<file path="config.mk">
export PLATFORM = ihp-sg13g2
export DESIGN_NAME = pipelined_segmented_adder
export DESIGN_NICKNAME = d
export VERILOG_FILES = /design/src/rtl/pipelined_segmented_adder.sv
export SDC_FILE = /design/constraint.sdc
export NUM_CORES = 1
export LEC_CHECK = 0
export BUFFER_PORTS_ARGS = -buffer_cell sg13g2_buf_2
export CAP_MARGIN = 30
export CORE_ASPECT_RATIO = 0.8
export CORE_MARGIN = 35
export CORE_UTILIZATION = 59
export CTS_BUF_LIST = sg13g2_buf_4 sg13g2_buf_8
export CTS_CLUSTER_SIZE = 4
export DETAILED_ROUTE_END_ITERATION = 8
export PLACE_DENSITY = 0.94
export SLEW_MARGIN = 40
export SYNTH_ARGS = -nofsm -noshare
export SYNTH_HDL_FRONTEND = slang
export SYNTH_SLANG_ARGS = --single-unit
export TNS_END_PERCENT = 50
</file>
<file path="constraint.sdc">
create_clock -name clk -period 1.4 [get_ports clk]
set_input_delay 0.28 -clock clk [delete_from_list [all_inputs] [get_ports clk]]
set_output_delay 0.28 -clock clk [all_outputs]
set_load 0.01 [all_outputs]
</file>
<file path="src/rtl/pipelined_segmented_adder.sv">
`timescale 1ns/1ps
`default_nettype none
// ============================================================================
// Module      : pipelined_segmented_adder
// Description : WIDTH-bit add/subtract with carry-in. The carry chain is cut
//               into SEG_WIDTH-bit segments, and each segment is resolved in
//               its own pipeline stage (NSEG = WIDTH/SEG_WIDTH stages). The
//               upper operand bits are skewed in and the lower sum bits are
//               de-skewed out through the same stage registers. A global
//               stall drives valid/ready flow control on both sides.
// Revision    : 1.0 - initial release
// ----------------------------------------------------------------------------
// Ports
//   clk        in   rising-edge clock for all state
//   rst_n      in   asynchronous active-low reset
//   in_valid   in   a/b/cin/sub carry an operation this cycle
//   in_ready   out  operation is accepted this cycle (combinational)
//   a, b       in   WIDTH-bit operands
//   cin        in   carry-in, ignored when sub=1
//   sub        in   0: a+b+cin   1: a-b (a + ~b + 1)
//   out_valid  out  sum/cout/ovf hold a result
//   out_ready  in   downstream takes the result this cycle
//   sum        out  result modulo 2^WIDTH
//   cout       out  carry out of the MSB (1 = no borrow when subtracting)
//   ovf        out  two's-complement overflow
// ============================================================================
module pipelined_segmented_adder #(
  parameter int WIDTH     = 16,
  parameter int SEG_WIDTH = 4
) (
  input  logic             clk,
  input  logic             rst_n,
  input  logic             in_valid,
  output logic             in_ready,
  input  logic [WIDTH-1:0] a,
  input  logic [WIDTH-1:0] b,
  input  logic             cin,
  input  logic             sub,
  output logic             out_valid,
  input  logic             out_ready,
  output logic [WIDTH-1:0] sum,
  output logic             cout,
  output logic             ovf
);

  localparam int NSEG = WIDTH / SEG_WIDTH;

  generate
    if ((SEG_WIDTH < 1) || (WIDTH < SEG_WIDTH) || ((WIDTH % SEG_WIDTH) != 0)) begin : g_param_check
      $error("pipelined_segmented_adder: WIDTH must be a non-zero multiple of SEG_WIDTH");
    end
  endgenerate

  // --------------------------------------------------------------------------
  // Entry conditioning and flow control
  // --------------------------------------------------------------------------
  logic             w_advance;
  logic [WIDTH-1:0] w_b_eff;
  logic             w_c0;

  // Subtraction is a + ~b + 1, so the carry-in is forced high in that mode.
  assign w_b_eff   = sub ? ~b : b;
  assign w_c0      = sub | cin;

  // Whole-pipeline stall: everything moves only when the output slot is free
  // or being emptied this cycle. Bubbles are never squeezed out.
  assign w_advance = out_ready | ~out_valid;
  assign in_ready  = w_advance;

  // --------------------------------------------------------------------------
  // Stage registers
  //   r_a/r_b : operands carried forward; stage k+1 consumes segment k+1
  //   r_s     : sum bits resolved so far (segments 0..k of stage k)
  //   r_c     : carry out of the segment resolved in stage k
  // --------------------------------------------------------------------------
  logic             r_vld [NSEG];
  logic [WIDTH-1:0] r_a   [NSEG];
  logic [WIDTH-1:0] r_b   [NSEG];
  logic [WIDTH-1:0] r_s   [NSEG];
  logic             r_c   [NSEG];
  logic             r_cmsb;

  // Per-stage inputs (from the entry port for stage 0, else the predecessor)
  logic             w_vld_in   [NSEG];
  logic [WIDTH-1:0] w_a_in     [NSEG];
  logic [WIDTH-1:0] w_b_in     [NSEG];
  logic [WIDTH-1:0] w_s_in     [NSEG];
  logic             w_c_in     [NSEG];
  logic [SEG_WIDTH:0] w_seg_sum [NSEG];
  logic [WIDTH-1:0] w_s_next   [NSEG];
  logic             w_cmsb;

  genvar k;
  generate
    for (k = 0; k < NSEG; k++) begin : g_stage
      if (k == 0) begin : g_first
        assign w_vld_in[k] = in_valid;
        assign w_a_in[k]   = a;
        assign w_b_in[k]   = w_b_eff;
        assign w_s_in[k]   = '0;
        assign w_c_in[k]   = w_c0;
      end else begin : g_rest
        assign w_vld_in[k] = r_vld[k-1];
        assign w_a_in[k]   = r_a[k-1];
        assign w_b_in[k]   = r_b[k-1];
        assign w_s_in[k]   = r_s[k-1];
        assign w_c_in[k]   = r_c[k-1];
      end

      // One SEG_WIDTH-bit ripple segment; the extra MSB is the segment carry.
      assign w_seg_sum[k] = {1'b0, w_a_in[k][k*SEG_WIDTH +: SEG_WIDTH]}
                          + {1'b0, w_b_in[k][k*SEG_WIDTH +: SEG_WIDTH]}
                          + {{SEG_WIDTH{1'b0}}, w_c_in[k]};

      // Segment k of the incoming partial sum is still zero, so OR-ing the new
      // segment in is the same as overwriting that slice.
      assign w_s_next[k] = w_s_in[k]
                         | (WIDTH'(w_seg_sum[k][SEG_WIDTH-1:0]) << (k*SEG_WIDTH));
    end
  endgenerate

  // Carry into the MSB recovered from the MSB sum bit: s = a ^ b ^ c_in.
  assign w_cmsb = w_a_in[NSEG-1][WIDTH-1]
                ^ w_b_in[NSEG-1][WIDTH-1]
                ^ w_seg_sum[NSEG-1][SEG_WIDTH-1];

  always_ff @(posedge clk or negedge rst_n) begin
    if (!rst_n) begin
      for (int i = 0; i < NSEG; i++) begin
        r_vld[i] <= 1'b0;
        r_a[i]   <= '0;
        r_b[i]   <= '0;
        r_s[i]   <= '0;
        r_c[i]   <= 1'b0;
      end
      r_cmsb <= 1'b0;
    end else if (w_advance) begin
      for (int i = 0; i < NSEG; i++) begin
        r_vld[i] <= w_vld_in[i];
        r_a[i]   <= w_a_in[i];
        r_b[i]   <= w_b_in[i];
        r_s[i]   <= w_s_next[i];
        r_c[i]   <= w_seg_sum[i][SEG_WIDTH];
      end
      r_cmsb <= w_cmsb;
    end
  end

  // --------------------------------------------------------------------------
  // Outputs straight from the last stage
  // --------------------------------------------------------------------------
  assign out_valid = r_vld[NSEG-1];
  assign sum       = r_s[NSEG-1];
  assign cout      = r_c[NSEG-1];
  assign ovf       = r_cmsb ^ r_c[NSEG-1];

endmodule
`default_nettype wire

</file>
==> results of run 1 <==
[flip-flops by register name, indices dropped and copies added (netlist names)]
| register | flops |
|---|---|
| out_valid | 1 |
| r_c | 3 |
| r_a | 24 |
| r_vld | 3 |
| r_cmsb | 1 |
| r_s | 24 |
| sum | 16 |
| cout | 1 |
| r_b | 24 |
[repair_timing]
| item | 4_1_cts | 5_1_grt |
|---|---|---|
| hold buffers | 0 | 0 |
| endpoints found under the setup margin | 0 | 1 |
| gates resized for setup | 0 | 1 |
[per-layer routing]
layer	share of wire	routed length, µm	up-vias
Metal1	-	-	1610
Metal2	0.54	7670	1460
Metal3	0.42	5990	102
Metal4	0.040	567	0
Metal5	0	0	-
[cells in the final DEF, fill, tap and decap left out, types with 4 or more instances in the layout]
master,count
buf_1,41
buf_2,65
mux2_1,64
nor2b_1,6
xor2_1,11
or2_1,7
a221oi_1,5
dfrbpq_1,97
nor3_1,6
nand2_1,33
xnor2_1,33
inv_1,20
and2_1,4
a21oi_1,18
nor2_1,16
a21o_1,5
o21ai_1,36
buf_8,19
[cell families after synthesis]
kind of cell	Yosys count	share of synthesized area
AOI/OAI and AO/OA	67	0.0804
DFF	97	0.580
and+or+nand+nor	79	0.0789
buffers and inverters	40	0.0403
muxes	64	0.142
xor gates and xnor gates	44	0.0780
[metrics by stage]
stage | hold WS [ns] | area, µm² | std cells
after floorplan | 0.260 | 8190 | 391
after global placement | 0.273 | 8870 | 467
after detailed placement | 0.278 | 8880 | 468
after CTS | 0.123 | 9350 | 500
after global routing | 0.105 | 9350 | 500
final | 0.134 | 9350 | 500
[layout make-up]
type,instances,area (µm²)
Clock buffer,17,392
Inverter,6,34.5
Timing Repair Buffer,111,987
Clock inverter,15,81.6
Sequential cell,97,4750
Fill cell,542,4070
Multi-Input combinational cell,254,3100
[worst max-delay path, delay by kind of cell, from the launching register on]
family	cells	cell delay, ns
buf+inv	2	0.26
flops	1	0.20
simple gates	1	0.22
[worst min path at each step]
stage | startpoint | to | slack (ns) | cells after the start
after CTS | a[13] | r_a[61] | 0.12 | 2
after detailed placement | r_b[59] | r_b[59] | 0.28 | 2
after floorplan | sum[13] | sum[13] | 0.26 | 2
after global placement | r_s[49] | r_s[49] | 0.27 | 2
after global routing | a[9] | r_a[57] | 0.11 | 2
final | a[9] | r_a[57] | 0.13 | 2
[report_power, final]
| group | switching, W | total (W) | internal (W) |
|---|---|---|---|
| registers | 0.000567 | 0.00597 | 0.00540 |
| clock network | 0.000685 | 0.00158 | 0.000895 |
| logic | 0.00114 | 0.00253 | 0.00139 |
| total | 0.00239 | 0.0101 | 0.00769 |
==> flow_metrics.py, run 1 <==
metrics = {
    "cells_and_area": {
        "synthToLayoutAreaGrowth_pct": 14.2,
        "fin_nets": 525,
        "final_util": 0.697,
        "antennaDiodeCount": 0,
        "drive_above_1_share": 0.180,
    },
    "global_routing": {
        "metal3_usage": 0.0801,
        "metal4_usage": 0.000367,
        "grt_max_degree": 17,
        "antenna_found_initial": 0,
        "use_metal2": 0.143,
        "grt_pass1_wl_um": 22000,
        "grt_usage": 0.0540,
        "top_usage_layer": "Metal2",
        "gr-total-overflow": 0,
        "grt_pass1_vias": 3182,
    },
    "synthesis": {
        "synth_cells": 391,
        "ys_ff_latch": 97,
        "ys_types": 25,
        "synth_nets": 429,
        "seq_area_frac_synth": 0.580,
        "netlist_top_cells_area": "dfrbpq_1, mux2_1, xnor2_1, o21ai_1, nand2_1",
        "yosys.area.top_type": "dfrbpq_1",
        "yosys-top-cells-count": "dfrbpq_1, mux2_1, o21ai_1",
        "synth_most_common_cell": "dfrbpq_1",
        "synth-main-ff-cell": "dfrbpq_1",
        "synth_top_cell_area_share": 0.580,
        "syn_avg_cell_area_um2": 20.9,
        "yosysWarnings": 1,
        "syn-cell-area_mm2": 0.00819,
    },
    "route": {
        "post_drt_wl_per_cell_um": 28.5,
        "drt-total-wl_um": 14200,
        "via_per_inst": 6.34,
        "drtAntennaViolNets": 0,
        "drt-initial-drc-count": 173,
        "drt_pass1_iterations": 4,
        "drcViolationCount": 0,
        "vias": 3172,
    },
    "floorplanning": {
        "core_mm2": 0.0134,
        "n_tap_cell": 0,
        "die_h_um": 175,
        "rows": 27,
        "initial_utilization": 0.610,
        "ios": 58,
        "dieArea_mm2": 0.0354,
        "die_x_um": 202,
    },
    "clock_network": {
        "clockRootBuffer": "buf_4",
        "clock-sinks": 97,
        "clk_pin_slew_ns": 0.04,
        "ctsHtreeMaxLevel": 4,
        "post-cts-setup-buffers": 0,
        "cts_buffers": 17,
        "clockBufferDepth": 2,
        "clk_latency_ns": 0.34,
        "cts_tree": "done",
    },
    "worst_setup_path": {
        "r2r_cells": 6,
        "arrival_ns": 1.02,
        "worstSetupPathType": "reg -> out",
        "cp_slowest_cell": "nor2b_1",
        "crit_start": "out_valid",
        "start_kind": "register",
        "timing.critical_path.to": "in_ready",
        "cp_cell_sequence": "nor2b_1 -> inv_2 -> buf_2",
        "worstPathMaxFanout": 8,
        "r2r-start": "out_valid",
        "cp.required_ns": 1.12,
        "crit_path_max_incr_delay_ns": 0.22,
        "timing.reg2reg.setup_slack_ns": 0.18,
        "r2r_end": "r_b[62]",
        "critPathCaptureType": "primary output",
    },
    "place": {
        "dp_slack_ns": 0.103,
        "gp_congestion": 0.504,
        "dp_hpwl_um": 10700,
        "portBuffers": 57,
    },
    "timing": {
        "drv_fanout": 1,
        "final.min_clock_period_ns": 1.30,
        "post-route-period-util": 0.927,
        "relSlewSlack": 0.893,
        "slew_violations": 0,
        "rsz0062_at_grt": "false",
        "tns_ns": 0,
        "timing.final.ws_setup_ns": 0.102,
        "clock.fmax_mhz": 770,
        "finalClockSkew_ns": 0.00335,
        "finalSetupViolCount": 0,
        "tightest_slew_ns": 0.268,
        "hold_viol": 0,
    },
    "power_and_ir_drop": {
        "peakVddDrop_uv": 16300,
        "total_power_w": 0.0101,
        "p_leak_nw": 332,
        "p_per_area_mw_per_mm2": 1080,
    },
    "status": {
        "status": "finished with violations",
        "violations": "fanout limit",
    },
    "hold_path": {
        "hp-class": "in -> reg",
    },
    "run": {
        "drv_cap": 0,
    },
}
Power figures use the tool's default switching activity.
==> run 2, diff against run 1 <==
--- a/config.mk
+++ b/config.mk
@@ -5,15 +5,14 @@
 export SDC_FILE = /design/constraint.sdc
 export NUM_CORES = 1
 export LEC_CHECK = 0
-export BUFFER_PORTS_ARGS = -buffer_cell sg13g2_buf_2
 export CAP_MARGIN = 30
 export CORE_ASPECT_RATIO = 0.8
 export CORE_MARGIN = 35
-export CORE_UTILIZATION = 59
-export CTS_BUF_LIST = sg13g2_buf_4 sg13g2_buf_8
+export CORE_UTILIZATION = 60
 export CTS_CLUSTER_SIZE = 4
 export DETAILED_ROUTE_END_ITERATION = 8
-export PLACE_DENSITY = 0.94
+export DONT_BUFFER_PORTS = 1
+export PLACE_DENSITY_LB_ADDON = 0.3
 export SLEW_MARGIN = 40
 export SYNTH_ARGS = -nofsm -noshare
 export SYNTH_HDL_FRONTEND = slang
==> flow_metrics.py, run 2 (synthesized netlist as in run 1, its figures left out) <==
metrics = {
    "worst_setup_path": {
        "start_kind": "register",
        "worstSetupPathType": "reg -> out",
        "cp_slowest_cell": "dfrbpq_1",
        "arrival_ns": 1.00,
        "cp.required_ns": 1.12,
        "crit_path_max_incr_delay_ns": 0.24,
        "worstPathMaxFanout": 8,
        "cp_cell_sequence": "nor2b_2 -> inv_2 -> buf_4",
        "critPathCaptureType": "primary output",
    },
    "clock_network": {
        "clockRootBuffer": "buf_4",
        "clockBufferDepth": 2,
        "ctsHtreeMaxLevel": 4,
        "hold_buffers": 0,
        "clock-sinks": 97,
        "cts-resized-gates": 1,
        "clk_pin_slew_ns": 0.04,
        "clk_latency_ns": 0.34,
        "post-cts-setup-buffers": 0,
        "cts_tree": "done",
        "cts_buffers": 17,
    },
    "run": {
        "drv_cap": 0,
    },
    "global_routing": {
        "grt_usage": 0.0475,
        "gr-total-overflow": 0,
        "grt_pass1_vias": 2821,
        "grt_max_degree": 98,
        "antenna_found_initial": 0,
        "grt_pass1_wl_um": 18800,
    },
    "floorplanning": {
        "rows": 26,
        "ios": 58,
        "initial_utilization": 0.640,
        "core_mm2": 0.0128,
        "n_tap_cell": 0,
        "dieArea_mm2": 0.0350,
        "die_x_um": 201,
        "die_h_um": 174,
    },
    "power_and_ir_drop": {
        "p_per_area_mw_per_mm2": 1120,
        "peakVddDrop_uv": 7260,
        "p_leak_nw": 322,
    },
    "cells_and_area": {
        "fin_area_mm2": 0.00860,
        "synthToLayoutAreaGrowth_pct": 5.05,
        "antennaDiodeCount": 0,
        "drive_above_1_share": 0.0652,
        "final_cell_mix": "dfrbpq_1, mux2_1, o21ai_1, xnor2_1, nand2_1",
        "fin_nets": 439,
        "reg_top3": "r_a: 24 flops, r_b: 24 flops, r_s: 24 flops",
        "instances_no_fill": 414,
        "layout_commonest_cell": "dfrbpq_1",
    },
    "route": {
        "drt_pass1_iterations": 4,
        "drt-initial-drc-count": 139,
        "vias": 2619,
        "drt-total-wl_um": 12100,
        "drtAntennaViolNets": 0,
        "drcViolationCount": 0,
        "via_per_inst": 6.33,
        "post_drt_wl_per_cell_um": 29.3,
    },
    "hold_path": {
        "hp-class": "in -> async",
    },
    "timing": {
        "slew_violations": 0,
        "finalClockSkew_ns": 0.00394,
        "drv_fanout": 1,
        "timing.final.ws_setup_ns": 0.124,
        "clock.fmax_mhz": 784,
        "hold_viol": 0,
        "tns_ns": 0,
        "finalSetupViolCount": 0,
        "post-route-period-util": 0.911,
        "tightest_slew_ns": 0.316,
        "rsz0062_at_grt": "false",
        "relSlewSlack": 0.874,
        "final.min_clock_period_ns": 1.28,
    },
    "place": {
        "dp_hpwl_um": 9230,
        "dpl_cell_area_mm2": 0.00812,
        "dp_slack_ns": 0.205,
        "portBuffers": 0,
        "gp_congestion": 0.510,
        "place_inst": 382,
    },
    "status": {
        "violations": "fanout limit",
        "status": "finished with violations",
    },
}
==> run 2: power by group <==
part | total [W] | internal [W] | switching [W]
Combinational | 0.00201 | 0.00120 | 0.000812
Sequential | 0.00603 | 0.00540 | 0.000629
Clock | 0.00159 | 0.000895 | 0.000690
==> run 2: cell type report <==
type                    count  area [µm²]
clock buffers              17         392
clock inverters            15        81.6
inverters                   6        34.5
fillers                   562        4180
flip-flops and latches     97        4750
repair buffers             25         232
multi-input cells         254        3110
==> run 2: final timing paths <==
kind                            from  endpoint  slack (ns)  cells after the start
min in group clk               a[11]   r_a[59]        0.07                      1
max                        out_valid  in_ready        0.12                      3
min                            rst_n   r_a[63]        0.05                      0
max reg2reg                   r_c[1]      cout        0.23                      6
min reg2reg                  r_b[63]   r_b[63]        0.28                      2
max in group asynchronous      rst_n   r_a[60]        1.27                      0
==> run 2: layer usage <==
layer	global-route usage	routed length (µm)	share of wire
Metal3	0.0846	5770	0.48
Metal2	0.107	6300	0.52
Metal5	0	0	0
Metal4	0	63	0.0052
==> run 2: per-stage QoR <==
stage                     hold WS, ns  power (W)   util
after detailed placement        0.276    0.00814  0.635
after global routing           0.0299     0.0101  0.673
after CTS                      0.0517    0.00972  0.672
after floorplan                 0.260    0.00765      -
after global placement          0.271    0.00802  0.635
final                          0.0517    0.00963  0.673
==> run 2: critical path, delay by kind of cell (launching register included) <==
family / cells / cell delay [ns]
buffers and inverters: 2 / 0.24
AND/OR/NAND/NOR: 1 / 0.18
flip-flops: 1 / 0.24
==> run 3, diff against run 2 <==
--- a/config.mk
+++ b/config.mk
@@ -8,7 +8,7 @@
 export CAP_MARGIN = 30
 export CORE_ASPECT_RATIO = 0.8
 export CORE_MARGIN = 35
-export CORE_UTILIZATION = 60
+export CORE_UTILIZATION = 25
 export CTS_CLUSTER_SIZE = 4
 export DETAILED_ROUTE_END_ITERATION = 8
 export DONT_BUFFER_PORTS = 1
==> flow_metrics.py, run 3 (synthesized netlist as in run 1, its figures left out) <==
metrics = {
    "clock_network": {
        "cts_buffers": 17,
        "clock-sinks": 97,
        "clk_latency_ns": 0.30,
        "ctsHtreeMaxLevel": 4,
        "cts_tree": "done",
        "hold_buffers": 0,
        "clk_pin_slew_ns": 0.03,
        "clockBufferDepth": 2,
        "clockRootBuffer": "buf_8",
        "cts-resized-gates": 0,
        "post-cts-setup-buffers": 0,
    },
    "route": {
        "drt-initial-drc-count": 93,
        "drt_pass1_iterations": 4,
        "wl_metal4_um": 27,
        "wl_metal3_um": 6720,
        "wl_metal2_um": 6970,
        "drt-total-wl_um": 13700,
        "post_drt_wl_per_cell_um": 33.2,
        "drtAntennaViolNets": 0,
        "via_per_inst": 6.37,
        "routed.top_layer": "Metal4",
        "drcViolationCount": 0,
        "vias": 2629,
    },
    "floorplanning": {
        "n_tap_cell": 0,
        "ios": 58,
        "die_x_um": 272,
        "initial_utilization": 0.255,
        "die_h_um": 232,
        "core_mm2": 0.0321,
        "rows": 42,
        "dieArea_mm2": 0.0631,
    },
    "cells_and_area": {
        "fin_nets": 438,
        "final_cell_mix": "dfrbpq_1, mux2_1, o21ai_1, xnor2_1, nand2_1",
        "reg_top3": "r_a: 24 flops, r_b: 24 flops, r_s: 24 flops",
        "synthToLayoutAreaGrowth_pct": 9.24,
        "drive_above_1_share": 0.0726,
        "final_util": 0.279,
        "layout_commonest_cell": "dfrbpq_1",
        "antennaDiodeCount": 0,
        "multi_input_area_mm2": 0.00310,
        "seqCellArea_mm2": 0.00475,
        "num-fill-cells": 2088,
    },
    "timing": {
        "drv_fanout": 1,
        "post-route-period-util": 0.927,
        "rsz0062_at_grt": "false",
        "slew_violations": 0,
        "finalSetupViolCount": 0,
        "timing.final.ws_setup_ns": 0.103,
        "final.min_clock_period_ns": 1.30,
        "clock.fmax_mhz": 771,
        "hold_viol": 0,
        "whs_ns": 0.0865,
        "relSlewSlack": 0.864,
        "tns_ns": 0,
        "finalClockSkew_ns": 0.0159,
        "tightest_slew_ns": 0.342,
    },
    "status": {
        "status": "finished with violations",
        "violations": "fanout limit",
    },
    "worst_setup_path": {
        "cp_cell_sequence": "nor2b_1 -> buf_8 -> inv_1 -> buf_2",
        "worstSetupPathType": "reg -> out",
        "start_kind": "register",
        "critPathCaptureType": "primary output",
        "crit_family": "buffers and inverters",
        "arrival_ns": 1.02,
        "cp.required_ns": 1.12,
        "crit_path_max_incr_delay_ns": 0.18,
        "path_buf_inv": 3,
        "worstPathMaxFanout": 7,
        "cp_slowest_cell": "dfrbpq_1",
    },
    "power_and_ir_drop": {
        "p_leak_nw": 1510,
        "total_power_w": 0.0107,
        "peakVddDrop_uv": 13700,
        "p_per_area_mw_per_mm2": 1190,
    },
    "global_routing": {
        "grt_pass1_vias": 2883,
        "grt_pass1_wl_um": 20700,
        "antenna_found_initial": 0,
        "grt_max_degree": 98,
        "grt_usage": 0.0295,
        "gr-total-overflow": 0,
    },
    "run": {
        "drv_cap": 0,
    },
    "place": {
        "dp_hpwl_um": 10200,
        "gp_congestion": 0.498,
        "dp_slack_ns": 0.131,
        "portBuffers": 0,
    },
    "hold_path": {
        "hp-class": "in -> async",
    },
}
-- run 3: cell types whose count changed in the layout (fill, tap and decap cells not counted) --
cell     previous run  this run
buf_8              18         3
nor2b_1             5         6
inv_1              20        21
buf_4               3         0
inv_2               1         0
buf_2               2         9
nor2b_2             2         1
buf_1              19        13
buf_16              0        16
-- run 3: power breakdown --
group,switching (W),internal (W),total [W]
Clock,0.000874,0.00174,0.00262
Sequential,0.000625,0.00541,0.00604
Combinational,0.000818,0.00120,0.00202
-- run 3: layout make-up --
type                    instances  area share
repair buffers                 24      0.0250
clock inverters                15     0.00913
clock buffers                  17      0.0838
inverters                       6     0.00365
multi-input cells             254       0.347
flip-flops and latches         97       0.531
-- run 3: path summary, 6_finish.rpt --
path	start	end	slack, ns	cells after the start
hold reg to reg	r_s[36]	r_s[36]	0.28	2
setup / recovery	out_valid	in_ready	0.10	4
max in group asynchronous	rst_n	r_b[57]	1.24	0
min in group clk	a[12]	r_a[60]	0.11	1
setup reg to reg	out_valid	r_a[53]	0.29	5
hold / removal	rst_n	sum[2]	0.09	0
-- run 3: metrics by stage --
step	cell area [µm²]	std cells
after global placement	8110	381
after detailed placement	8110	381
after global routing	8940	413
after CTS	8940	413
final	8940	413
after floorplan	8190	391
-- run 3: metal layers --
metal   vias up  track usage
Metal1     1432            -
Metal2     1186       0.0646
Metal3       11       0.0541
Metal4        0            0
Metal5        -            0
